`config.mk`:
```
export PLATFORM = ihp-sg13g2
export DESIGN_NAME = regfile_dump_reader_flat
export DESIGN_NICKNAME = d
export VERILOG_FILES = /design/src/rtl/mips_dbg_pkg.sv /design/src/rtl/regfile_dump_reader_if.sv /design/src/rtl/regfile_dump_reader.sv /design/src/flat_wrapper.sv
export SDC_FILE = /design/constraint.sdc
export NUM_CORES = 1
export LEC_CHECK = 0
export BUFFER_PORTS_ARGS = -buffer_cell sg13g2_buf_2
export CORE_MARGIN = 17
export CORE_UTILIZATION = 45
export DETAILED_ROUTE_END_ITERATION = 6
export GPL_TIMING_DRIVEN = 0
export PLACE_DENSITY = 0.71
export RECOVER_POWER = 25
export SYNTH_ARGS = -nofsm -noshare
export SYNTH_HDL_FRONTEND = slang
export SYNTH_SLANG_ARGS = --single-unit
```
`constraint.sdc`:
```
create_clock -name clk -period 1.7 [get_ports clk]
set_input_delay 0.17 -clock clk [delete_from_list [all_inputs] [get_ports clk]]
set_output_delay 0.17 -clock clk [all_outputs]
set_load 0.005 [all_outputs]
```
`src/rtl/mips_dbg_pkg.sv`:
```
// Shared debug-path definitions: dump FSM state encoding and default register-file geometry.
package mips_dbg_pkg;

    localparam int unsigned DBG_WIDTH  = 32;
    localparam int unsigned DBG_DEPTH  = 32;
    localparam int unsigned DBG_ADDR_W = 5;

    typedef enum logic [1:0] {
        IDLE = 2'd0,
        LOAD = 2'd1,
        SEND = 2'd2,
        DONE = 2'd3
    } dump_state_e;

endpackage

```
`src/rtl/regfile_dump_reader_if.sv`:
```
// Valid/ready word stream carrying one register-file entry and its index per transfer.
interface regfile_dump_reader_if #(
    parameter int unsigned WIDTH  = 32,
    parameter int unsigned ADDR_W = 5
);
    logic              out_valid;
    logic              out_ready;
    logic [WIDTH-1:0]  out_data;
    logic [ADDR_W-1:0] out_index;
    logic              out_last;

    modport master (
        output out_valid,
        output out_data,
        output out_index,
        output out_last,
        input  out_ready
    );

    modport slave (
        input  out_valid,
        input  out_data,
        input  out_index,
        input  out_last,
        output out_ready
    );
endinterface

```
`src/rtl/regfile_dump_reader.sv`:
```
// Walks the register file through a spare async read port and streams every entry out,
// holding the core frozen so the snapshot stays coherent.
module regfile_dump_reader
    import mips_dbg_pkg::*;
#(
    parameter int unsigned WIDTH  = DBG_WIDTH,
    parameter int unsigned DEPTH  = DBG_DEPTH,
    parameter int unsigned ADDR_W = DBG_ADDR_W
) (
    input  logic                  clk,
    input  logic                  rst,
    input  logic                  start,
    input  logic                  abort,
    output logic [ADDR_W-1:0]     rd_addr,
    input  logic [WIDTH-1:0]      rd_data,
    output logic                  freeze,
    output logic                  busy,
    output logic                  done,
    regfile_dump_reader_if.master out_if
);

    localparam logic [ADDR_W-1:0] LAST_IDX  = ADDR_W'(DEPTH - 1);
    localparam logic [ADDR_W-1:0] FIRST_NXT = (DEPTH > 1) ? ADDR_W'(1) : '0;
    localparam logic              ONE_WORD  = 1'(DEPTH == 1);

    dump_state_e state;
    dump_state_e state_d;
    logic        freeze_d;
    logic        busy_d;
    logic        done_d;
    logic        hs_c;

    assign hs_c = out_if.out_valid && out_if.out_ready;

    // State register
    always_ff @(posedge clk) begin
        if (rst) state <= IDLE;
        else     state <= state_d;
    end

    // Next-state logic; abort outranks a same-cycle handshake
    always_comb begin
        state_d = state;
        unique case (state)
            IDLE: if (start) state_d = LOAD;
            LOAD: state_d = abort ? DONE : SEND;
            SEND: if (abort || (hs_c && out_if.out_last)) state_d = DONE;
            DONE: state_d = IDLE;
            default: state_d = IDLE;
        endcase
    end

    // Status outputs decoded from the upcoming state so they register in step with it
    always_comb begin
        freeze_d = 1'b0;
        busy_d   = 1'b0;
        done_d   = 1'b0;
        unique case (state_d)
            IDLE: ;
            LOAD,
            SEND: begin
                freeze_d = 1'b1;
                busy_d   = 1'b1;
            end
            DONE: begin
                busy_d = 1'b1;
                done_d = 1'b1;
            end
            default: ;
        endcase
    end

    // Read-address counter and output word register
    always_ff @(posedge clk) begin
        if (rst) begin
            rd_addr          <= '0;
            freeze           <= 1'b0;
            busy             <= 1'b0;
            done             <= 1'b0;
            out_if.out_valid <= 1'b0;
            out_if.out_data  <= '0;
            out_if.out_index <= '0;
            out_if.out_last  <= 1'b0;
        end else begin
            freeze <= freeze_d;
            busy   <= busy_d;
            done   <= done_d;
            unique case (state)
                IDLE: rd_addr <= '0;
                LOAD: begin
                    if (!abort) begin
                        out_if.out_data  <= rd_data;
                        out_if.out_index <= '0;
                        out_if.out_last  <= ONE_WORD;
                        out_if.out_valid <= 1'b1;
                        rd_addr          <= FIRST_NXT;
                    end
                end
                SEND: begin
                    if (abort) begin
                        out_if.out_valid <= 1'b0;
                    end else if (hs_c) begin
                        if (out_if.out_last) begin
                            out_if.out_valid <= 1'b0;
                        end else begin
                            out_if.out_data  <= rd_data;
                            out_if.out_index <= rd_addr;
                            out_if.out_last  <= (rd_addr == LAST_IDX);
                            // Final index is held rather than wrapped past the last register
                            if (rd_addr != LAST_IDX) rd_addr <= rd_addr + ADDR_W'(1);
                        end
                    end
                end
                DONE: rd_addr <= '0;
                default: rd_addr <= '0;
            endcase
        end
    end

endmodule

```
`src/flat_wrapper.sv`:
```
// flat-port wrapper written by rule: the top's interface ports become plain ports
module regfile_dump_reader_flat import mips_dbg_pkg::*;
#(
    parameter int unsigned WIDTH  = DBG_WIDTH,
    parameter int unsigned DEPTH  = DBG_DEPTH,
    parameter int unsigned ADDR_W = DBG_ADDR_W
)
  (clk, rst, start, abort, rd_addr, rd_data, freeze, busy, done, out_if_out_valid, out_if_out_data, out_if_out_index, out_if_out_last, out_if_out_ready);
  regfile_dump_reader_if #(.WIDTH(WIDTH), .ADDR_W(ADDR_W)) out_if_i ();
  input  logic clk;
  input  logic rst;
  input  logic start;
  input  logic abort;
  output logic [ADDR_W-1:0] rd_addr;
  input  logic [WIDTH-1:0] rd_data;
  output logic freeze;
  output logic busy;
  output logic done;
  output wire logic [$bits(out_if_i.out_valid)-1:0] out_if_out_valid;
  output wire logic [$bits(out_if_i.out_data)-1:0] out_if_out_data;
  output wire logic [$bits(out_if_i.out_index)-1:0] out_if_out_index;
  output wire logic [$bits(out_if_i.out_last)-1:0] out_if_out_last;
  input wire logic [$bits(out_if_i.out_ready)-1:0] out_if_out_ready;
  assign out_if_out_valid = out_if_i.out_valid;
  assign out_if_out_data = out_if_i.out_data;
  assign out_if_out_index = out_if_i.out_index;
  assign out_if_out_last = out_if_i.out_last;
  assign out_if_i.out_ready = out_if_out_ready;
  regfile_dump_reader #(.WIDTH(WIDTH), .DEPTH(DEPTH), .ADDR_W(ADDR_W)) u_core (.clk(clk), .rst(rst), .start(start), .abort(abort), .rd_addr(rd_addr), .rd_data(rd_data), .freeze(freeze), .busy(busy), .done(done), .out_if(out_if_i));
endmodule
```
# After elaboration in Yosys (flattened, before gate mapping)
# Index checks and enable logic that the tools add are counted.
# word_totals
regBits	49
out_inout_bits	47
# op_classes
n_addsub	1
eq_ne	15
n_mux	33
n_reduce_logical	12
# op_table
cell	count
32-bit 2-to-1 mux	4
32-bit case mux with 2 select lines	1
5-bit 2-to-1 mux	9
5-bit case mux with 3 select lines	1
1-bit 2-to-1 mux	12
5-bit case mux with 2 select lines	1
5-bit AND reduction	2
2-bit == test (second input constant)	4
2-bit case mux with 4 select lines	1
4-bit AND reduction	2
2-bit != test (second input constant)	3
3-bit by 2-bit != test with 1-bit output (second input constant)	2
5-bit by 1-bit adder with 5-bit output (second input constant)	1
5-bit == test (second input constant)	1
5-bit != test (second input constant)	1
2-bit by 1-bit == test with 1-bit output (second input constant)	2
2-bit 2-to-1 mux	2
2-bit by 1-bit != test with 1-bit output (second input constant)	2
1-bit case mux with 2 select lines	2
2-bit OR reduction	2
3-bit OR reduction	1
1-bit logical AND	2
2-bit logical NOT	1
2-bit nonzero test	1
1-bit logical OR	1

# Logic depth before layout (Yosys ltp)
# Gate-level depths: netlist of the first run.
# depth
ltp_word	8
ltp_mapped	7
mapped_depth_nobuf	4

# Worst setup path after synthesis of the first run
# OpenSTA, ideal clock, no wires.
# synth_path
path_type	reg2reg
from	reg u_core.out_if.out_valid (netlist name)
to	reg u_core.out_if.out_data[18] (netlist name)
setup_ns	0.126
arrival_time_ns	0.832
t_required_ns	1.574
setup_slack_ns	0.741
stages_incl_launch_ff	8
path_buffers	3
cell_sequence	dfrbpq_1 > nand3b_1 > buf_4 > nor4_2 > buf_8 > buf_16 > a21oi_2 > o21ai_1
# synth_via
elab_chain_cells	3
# synth_lines
item	line_no	rtl
1-bit logical AND	regfile_dump_reader.sv:33	assign hs_c = out_if.out_valid && out_if.out_ready;
2-bit by 1-bit != test with 1-bit output (no line)	n/a	
5-bit AND reduction (no line)	n/a	
# No other way between the ends.
# A chain may end at the register's enable or synchronous reset.

# Worst setup path after layout of the first run
# layout_path
from	reg u_core.out_if.out_valid (netlist name)
to	reg u_core.out_if.out_data[22] (netlist name)
# layout_via
elab_chain_cells	3
# layout_lines
item	line_no
1-bit logical AND	regfile_dump_reader.sv:33
2-bit by 1-bit != test with 1-bit output (no line)	n/a
5-bit AND reduction (no line)	n/a
# No other way between the ends.

==> results of run 1 <==
[cell usage after synthesis, drive strengths merged]
cell type / number / share of area
a21oi: 75 / 0.15
dfrbpq: 49 / 0.43
inv: 45 / 0.044
o21ai: 43 / 0.070
nand2b: 37 / 0.061
nand3b: 34 / 0.078
buf: 28 / 0.085
nand2: 9 / 0.015
nor3: 7 / 0.011
nor2: 5 / 0.0065
a21o: 4 / 0.0091
nor2b: 4 / 0.0072
a221oi: 2 / 0.0052
a22oi: 2 / 0.0039
and4: 2 / 0.0052
nand4: 2 / 0.0039
nor4: 2 / 0.0059
nand3: 1 / 0.0016
or2: 1 / 0.0016
or3: 1 / 0.0023
or4: 1 / 0.0026
tiehi: 1 / 0.0013
xor2: 1 / 0.0026
[state kept, by name (all words and copies together) (netlist names)]
signal                   cells
u_core.out_if.out_last       1
u_core.rd_addr               5
u_core.out_if.out_valid      1
u_core.done                  1
u_core.out_if.out_data      32
u_core.busy                  1
u_core.out_if.out_index      5
u_core.freeze                1
u_core.state                 2
[path summary, 6_finish.rpt]
check                                               start                                       to  slack [ps]  cells after the start
setup / recovery     u_core.out_if.out_valid$_SDFFE_PP0P_  u_core.out_if.out_data[22]$_SDFFE_PP0P_         120                      9
hold / removal                                rd_data[30]  u_core.out_if.out_data[30]$_SDFFE_PP0P_         120                      3
setup reg to reg     u_core.out_if.out_valid$_SDFFE_PP0P_  u_core.out_if.out_data[22]$_SDFFE_PP0P_         120                      9
hold reg to reg   u_core.out_if.out_index[2]$_SDFFE_PP0P_  u_core.out_if.out_index[2]$_SDFFE_PP0P_         310                      2
[metrics by stage]
stage / total power, mW / TNS [ps] / cells / instance area [µm²]
final: 2.72 / 0 / 526 / 6970
after global routing: 2.85 / 0 / 526 / 6970
after CTS: 2.75 / 0 / 526 / 7010
after detailed placement: 2.27 / -56.1 / 510 / 6840
after global placement: 2.23 / 0 / 486 / 6660
after floorplan: 2.06 / 0 / 404 / 5920
[metal layers]
| layer | track usage | up-vias | wire length, µm |
|---|---|---|---|
| Metal1 | - | 1520 | - |
| Metal4 | 0.000435 | 0 | 248 |
| Metal3 | 0.125 | 58 | 5470 |
| Metal5 | 0 | - | 0 |
| Metal2 | 0.193 | 1269 | 6230 |
[critical path: cells and delay by family, from the launching register on]
| kind | cells | cell delay [ps] |
|---|---|---|
| flip-flops | 1 | 230 |
| AND/OR/NAND/NOR | 2 | 260 |
| buffers and inverters | 5 | 780 |
| AO/OA/AOI/OAI | 2 | 160 |
[power by group through the flow]
| stage | clock [mW] | combinational (mW) | sequential [mW] |
|---|---|---|---|
| 3_5_place_dp | 0 | 0.520 | 1.75 |
| 2_1_floorplan | 0 | 0.316 | 1.74 |
| 6_report | 0.475 | 0.512 | 1.73 |
| 5_1_grt | 0.550 | 0.569 | 1.73 |
| 4_1_cts | 0.499 | 0.522 | 1.73 |
| 3_3_place_gp | 0 | 0.487 | 1.75 |
[cell families after synthesis]
| kind of cell | share of synthesized area |
|---|---|
| AOI/OAI and AO/OA | 0.235 |
| and+or+nand+nor | 0.202 |
| buffers and inverters | 0.129 |
| DFF | 0.431 |
| xor gates and xnor gates | 0.00261 |
| other | 0.00130 |
[repair_timing]
action / CTS / global route
endpoints found under the setup margin: 14 / 0
setup buffers: 0 / 0
gates resized for setup: 1 / 0
hold buffers: 0 / 0
endpoints found under the hold margin: 0 / 0
[cell type report]
type	instances	area, µm²
Fill cell	698	4770
Multi-Input combinational cell	233	2450
Sequential cell	49	2400
Timing Repair Buffer	106	878
Buffer	28	472
Tie cell	49	356
Inverter	45	245
Clock buffer	9	131
Clock inverter	7	38.1
[placed cells by master (no fill, tap or decap), types with 2 or more instances in the layout]
master / count
nor2b_1: 3
a22oi_1: 2
a21o_1: 4
a221oi_1: 2
buf_2: 61
tiehi: 49
buf_16: 3
dfrbpq_1: 49
a21oi_2: 25
nand2_2: 5
buf_4: 12
nor3_1: 7
buf_1: 59
a21oi_1: 50
and4_1: 2
nand3b_1: 34
nand2_1: 4
o21ai_1: 43
buf_8: 8
nand2b_1: 36
nor2_1: 5
nand4_1: 2
inv_1: 52
==> run metrics, run 1 <==
max-fanout violation count=0; Cell Chain, Critical Path=nand3b_1, buf_4, nor4_2, buf_8, buf_2, buf_16, buf_1, a21oi_2, o21ai_1; Slew headroom=0.887; CP max-delay cell=buf_1; cell area power density=390 mW/mm²; Net Sw Frac=0.214; CP startpoint kind=register; Remaining Overflow, GRT=0; Die Span Y=145 µm; dpl ws=-13.5 ps; worst path arrival time=1680 ps; Syn Inst Count=356; Hold Vio Cnt, Final=0; number of max-cap violations=0; #FFs+latches synth=49; Int Power=2.13 mW; Min Hold Slack=122 ps; Setup crit end kind=register; Port Buf Inserts=82; CTS sink cnt=49; worst hold path type=in -> reg; Syn Area/Cell=15.7 µm²; routed vias=2847; Yosys cell types=32; Well Taps=0; share of cells above drive strength 1=0.222; clock share of power=0.175; maximum vdd drop=3.36 mV; Leak=320 nW; area grow syn2layout=25.0%; status=finished, final reports clean; RSZ-0062 raised after global routing=false; largest fanout on the critical path=8; root buffer cell=buf_4; router iterations before antenna repair=4; worst slew pin tran=284 ps; CP Class=reg -> reg; gpl congestion=0.508; Rows=28; global-route wire length before repair=18.9 mm; routed vias/inst=5.41; Max Slew Vio Count=0; CTS max path bufs=2; Tcrit/Tclk final=0.930; Final WS setup=120 ps; Nets=558; Final min period=1580 ps; Worst-path clk slew=50 ps; # IOs=84; Post-DRT Antenna Nets=0; Setup-failing EPs final=0; final WL=11.9 mm; synth warn=1; Initial Util=0.475; sequential area share after synthesis=0.431; H-tree levels=3; Die W=145 µm; global-route usage over all layers=0.0778; Gate power share=0.189; Worst Path Required=1800 ps; CTS tree=done; total die area=0.0211 mm²; mean routed wirelength per cell=22.7 µm; largest net degree at the start of global routing=9; crit-path max cell delay=250 ps; Core ar.=0.0117 mm²; 1st-iter DRT viols=152; drt drc=0; Worst Skew=6.33 ps; number of global-route vias before repair=3001; NetSw=0.581 mW; synthesized area=0.00557 mm²; total CTS buffers=9; Sequential Power Share=0.636; ANT cells=0; initial antenna violation count=0; dpl hpwl=9.66 mm; Clock Latency Late Sink=240 ps; Max Clk Rate=633 MHz; final core occ=0.594
No activity file was read; power rests on OpenSTA's default activity.
==> run 2, diff against run 1 <==
CTS_BUF_LIST = sg13g2_buf_16   (was unset)
==> run 2 against run 1 <==
Net effect: combinational power barely moved; critical path depth stayed put; final area is 4.0% higher; setup slack gained 22 ps; first-iteration DRC count up 21%; critical path type unchanged; critical endpoint is now u_core.out_if.out_data[20]$_SDFFE_PP0P_; largest cell class unchanged.
==> run metrics, run 2 (synthesis results as in run 1) <==
status=finished, final reports clean; worst slew pin tran=276 ps (-8.17 ps); dpl hpwl=9.66 mm (unchanged); Clock Latency Late Sink=160 ps (-80 ps); CTS max path bufs=2 (unchanged); max-fanout violation count=0 (unchanged); Setup crit end=u_core.out_if.out_data[20]$_SDFFE_PP0P_; cell area power density=468 mW/mm² (+20%); Metal2 WL=6.17 mm (-0.85%); mean routed wirelength per cell=22.9 µm (+0.80%); global-route usage over all layers=0.0786 (+0.000799); dpl ws=-13.5 ps (unchanged); Worst Path Required=1720 ps (-80 ps); Gate power share=0.151 (-0.038); Worst Skew=3.99 ps (-2.35 ps); Worst-path clk slew=20 ps (-30 ps); drt drc=0 (unchanged); number of max-cap violations=0 (unchanged); area grow syn2layout=30.0%; largest net degree at the start of global routing=9 (unchanged); Crit Reg-Reg Startpoint=u_core.out_if.out_valid$_SDFFE_PP0P_; Cell Count, Final, Fillers Out=526 (unchanged); Net Sw Frac=0.198 (-0.0160); Hold Vio Cnt, Final=0 (unchanged); worst r2r dst=u_core.out_if.out_data[20]$_SDFFE_PP0P_; Biggest register=u_core.out_if.out_data; 1st-iter DRT viols=184 (+21%); register-to-register setup slack=140 ps (+20 ps); Setup-failing EPs final=0 (unchanged); global-route wire length before repair=19.0 mm (+0.76%); Metal4 wire length=403 µm (+63%); RSZ-0062 raised after global routing=false; Sequential Power Share=0.513 (-0.123); Final min period=1560 ps (-21.6 ps); Well Taps=0 (unchanged); Tcrit/Tclk final=0.917 (-0.0127); ANT cells=0 (unchanged); initial antenna violation count=0 (unchanged); Remaining Overflow, GRT=0 (unchanged); gpl congestion=0.508 (unchanged); Core ar.=0.0117 mm² (unchanged); # IOs=84 (unchanged); setup TNS=0 ps (unchanged); router iterations before antenna repair=4 (unchanged); CTS sink cnt=49 (unchanged); Max Slew Vio Count=0 (unchanged); Nets=558 (unchanged); Metal3 wire length=5.46 mm (-0.11%); CP startpoint kind=register; total die area=0.0211 mm² (unchanged); Initial Util=0.475 (unchanged); routed vias=2851 (+0.14%); worst hold path type=in -> reg; share of cells above drive strength 1=0.221 (-0.00190); Die W=145 µm (unchanged); H-tree levels=3 (unchanged); number of global-route vias before repair=3015 (+0.47%); worst reg2reg path depth=9 (unchanged); fill cell count=668 (-4.3%); Largest register FFs=32 (unchanged); maximum vdd drop=5.07 mV (+51%); Largest regs=u_core.out_if.out_data: 32 flops, u_core.out_if.out_index: 5 flops, u_core.rd_addr: 5 flops; Final WS setup=141 ps (+21.6 ps); Highest Signal Layer=Metal4; Post-DRT Antenna Nets=0 (unchanged); NetSw=0.671 mW (+15%); clock share of power=0.336 (+0.161); Int Power=2.72 mW (+27%); # hold bufs at CTS=0 (unchanged); Setup crit end kind=register; total CTS buffers=9 (unchanged); CP Class=reg -> reg; Slew headroom=0.890 (+0.00326); CTS tree=done; routed vias/inst=5.42 (+0.14%); final core occ=0.617 (+0.0235); Die Span Y=145 µm (unchanged); Port Buf Inserts=82 (unchanged); worst path arrival time=1580 ps (-100 ps); Final Cell Area=0.00724 mm² (+4.0%); Setup crit start=u_core.out_if.out_valid$_SDFFE_PP0P_; largest fanout on the critical path=8 (unchanged); Rows=28 (unchanged); area post-placement=0.00684 mm² (unchanged); placed insts=510 (unchanged); Leak=315 nW (-1.8%); most frequent cells in the layout=buf_1, buf_2, inv_1; root buffer cell=buf_16; final WL=12.0 mm (+0.80%); Max Clk Rate=642 MHz (+1.4%)
==> run 2: worst min path at each step <==
stage	from	endpoint	cells past startpoint
2_1_floorplan	u_core.out_if.out_index[0]$_SDFFE_PP0P_	u_core.out_if.out_index[0]$_SDFFE_PP0P_	2
3_3_place_gp	u_core.out_if.out_index[2]$_SDFFE_PP0P_	u_core.out_if.out_index[2]$_SDFFE_PP0P_	2
3_5_place_dp	u_core.out_if.out_index[2]$_SDFFE_PP0P_	u_core.out_if.out_index[2]$_SDFFE_PP0P_	2
4_1_cts	rd_data[19]	u_core.out_if.out_data[19]$_SDFFE_PP0P_	3
5_1_grt	rd_data[15]	u_core.out_if.out_data[15]$_SDFFE_PP0P_	3
6_report	rd_data[30]	u_core.out_if.out_data[30]$_SDFFE_PP0P_	3
==> run 2: worst max-delay path, cell delays in order, from the launching register on <==
cell	delay, ps
dfrbpq_1	220
nand3b_1	110
buf_4	110
nor4_2	150
buf_8	120
buf_2	180
buf_16	120
buf_1	240
a21oi_2	110
o21ai_1	50
==> run 2: final cells by class <==
class                   count  area, µm²  area share
tie cells                  49        356      0.0491
flip-flops and latches     49       2400       0.331
clock inverters             7       38.1     0.00526
multi-input cells         233       2450       0.338
clock buffers               9        408      0.0564
plain buffers              28        472      0.0651
repair buffers            106        876       0.121
inverters                  45        245      0.0338
==> run 2: stage by stage <==
stage,hold slack [ps],total power [mW]
finish,203,3.39
global route,191,3.53
CTS,185,3.42
detailed placement,298,2.27
global placement,291,2.23
floorplan,284,2.06
==> run 2: power by group through the flow <==
stage	clock network, mW	logic, mW	registers, mW
floorplan	0	0.316	1.74
global placement	0	0.487	1.75
detailed placement	0	0.520	1.75
CTS	1.16	0.523	1.74
global route	1.21	0.570	1.75
finish	1.14	0.512	1.74
==> run 2: what timing repair did <==
| action | 4_1_cts | 5_1_grt |
|---|---|---|
| setup buffers | 0 | 0 |
| resized for setup | 1 | 0 |
| setup endpoints to repair | 5 | 0 |
==> run 2: per-layer routing <==
layer | vias up | track usage
Metal5 | - | 0
Metal4 | 0 | 0.00283
Metal3 | 69 | 0.125
Metal2 | 1257 | 0.196
Metal1 | 1525 | -
==> run 3, diff against run 2 <==
MAX_ROUTING_LAYER = Metal4   (was unset)
==> run 3 against run 2 <==
Net effect: die area unchanged; first-iteration DRC count increased by 1.1%; maximum frequency about the same; clock-buffer cell count unchanged; largest cell class unchanged; core utilization about the same.
==> run metrics, run 3 (synthesis results as in run 1) <==
status=finished, final reports clean; crit-path max cell delay=240 ps (about the same); CP Class=reg -> reg; global-route wire length before repair=19.1 mm (+0.57%); commonest non-fill, non-tap cell in the layout=buf_2; maximum vdd drop=5.07 mV (about the same); initial antenna violation count=0 (unchanged); Metal3 wire length=5.44 mm (-0.44%); number of max-cap violations=0 (unchanged); 1st-iter DRT viols=186 (+1.1%); Core ar.=0.0117 mm² (unchanged); Rows=28 (unchanged); ANT cells=0 (unchanged); largest fanout on the critical path=8 (unchanged); Largest regs=u_core.out_if.out_data: 32 flops, u_core.out_if.out_index: 5 flops, u_core.rd_addr: 5 flops; worst reg2reg path depth=9 (unchanged); RSZ-0062 raised after global routing=false; Worst Skew=3.71 ps (-0.281 ps); Slew headroom=0.889 (-0.00136); root buffer cell=buf_16; cell area power density=468 mW/mm² (about the same); Initial Util=0.475 (unchanged); router iterations before antenna repair=4 (unchanged); most frequent cells in the layout=buf_2, buf_1, inv_1; CTS tree=done; CP startpoint kind=register; Metal2 WL=6.28 mm (+1.8%); Final min period=1560 ps (+0.699 ps); Cell Chain, Critical Path=nand3b_1, buf_4, nor4_2, buf_8, buf_2, buf_16, buf_1, a21oi_2, o21ai_1; CTS sink cnt=49 (unchanged); share of cells above drive strength 1=0.222 (+0.00190); Remaining Overflow, GRT=0 (unchanged); Post-DRT Antenna Nets=0 (unchanged); worst hold path type=in -> reg; final WL=12.0 mm (about the same); CTS max path bufs=2 (unchanged); post-CTS sizing=1 (unchanged); max-fanout violation count=0 (unchanged); drt drc=0 (unchanged); Worst-path clk slew=20 ps (about the same); Worst Path Required=1730 ps (about the same); # hold bufs at CTS=0 (unchanged); total CTS buffers=9 (unchanged); Metal4 wire length=317 µm (-21%); total die area=0.0211 mm² (unchanged); Tcrit/Tclk final=0.917 (about the same); Min Hold Slack=202 ps (-0.875 ps); Well Taps=0 (unchanged); Die W=145 µm (unchanged); Leak=315 nW (about the same); H-tree levels=3 (unchanged); Max Slew Vio Count=0 (unchanged); Setup-failing EPs final=0 (unchanged); CP max-delay cell=buf_1; Clock Latency Late Sink=160 ps (about the same); routed vias/inst=5.48 (+1.1%); fill cell count=667 (-0.15%); Die Span Y=145 µm (unchanged); dpl hpwl=9.66 mm (unchanged); area grow syn2layout=30.0% (about the same); routed vias=2882 (+1.1%); Hold Vio Cnt, Final=0 (unchanged); number of global-route vias before repair=3019 (+0.13%); Worst path depth=9 (unchanged); gpl congestion=0.630 (+24%); hold depth=3 (unchanged); Biggest register=u_core.out_if.out_data; # IOs=84 (unchanged); Max Clk Rate=641 MHz (about the same); Post-CTS Setup Inserts=0 (unchanged); Setup crit end kind=register; Port Buf Inserts=82 (unchanged); worst slew pin tran=279 ps (+3.40 ps); global-route usage over all layers=0.110 (+0.0310); worst path arrival time=1590 ps (about the same); Pwr Total=3.39 mW (about the same); Nets=558 (unchanged); WP buf/inv=5 (unchanged); CP top delay family=buffers and inverters; largest net degree at the start of global routing=9 (unchanged); mean routed wirelength per cell=22.9 µm (about the same); Largest register FFs=32 (unchanged)
-- run 3: cell types whose count changed in the layout (fill, tap and decap cells not counted) --
cell	delta
buf_1	-1
buf_2	+1
-- run 3: power by group --
group	switching [mW]	internal [mW]	total, mW
combinational	0.269	0.244	0.513
sequential	0.0452	1.69	1.74
clock	0.358	0.781	1.14
total	0.673	2.72	3.39
-- run 3: path summary, 6_finish.rpt --
check	to	from	slack [ps]
hold / removal	u_core.out_if.out_data[30]$_SDFFE_PP0P_	rd_data[30]	200
setup / recovery	u_core.out_if.out_data[20]$_SDFFE_PP0P_	u_core.out_if.out_valid$_SDFFE_PP0P_	140
hold reg to reg	u_core.out_if.out_index[2]$_SDFFE_PP0P_	u_core.out_if.out_index[2]$_SDFFE_PP0P_	300
setup reg to reg	u_core.out_if.out_data[20]$_SDFFE_PP0P_	u_core.out_if.out_valid$_SDFFE_PP0P_	140
-- run 3: through the flow --
step | cells | TNS [ps] | setup WS [ps] | utilization | instance area (µm²)
floorplan | 404 | 0 | 741 | - | 5920
global placement | 486 | 0 | 653 | 0.568 | 6660
detailed placement | 510 | -56.1 | -13.5 | 0.583 | 6840
CTS | 526 | 0 | 130 | 0.621 | 7290
global route | 526 | 0 | 7.74 | 0.617 | 7240
finish | 526 | 0 | 141 | 0.617 | 7240
-- run 3: final cells by class --
class                   count  area [µm²]  area share
tie cells                  49         356      0.0491
clock buffers               9         408      0.0563
inverters                  45         245      0.0338
multi-input cells         233        2450       0.338
flip-flops and latches     49        2400       0.331
plain buffers              28         472      0.0651
clock inverters             7        38.1     0.00526
repair buffers            106         878       0.121
-- run 3: tightest hold or removal path: cells and delay by family --
kind / cells / cell delay, ps
buffers and inverters: 1 / 60
AOI/OAI and AO/OA: 2 / 100
-- run 3: routing by layer --
layer,vias up,share of wire,GRT usage
Metal1,1527,-,-
Metal3,71,0.45,0.124
Metal4,0,0.026,0.00283
Metal2,1284,0.52,0.197
Metal5,-,0,-
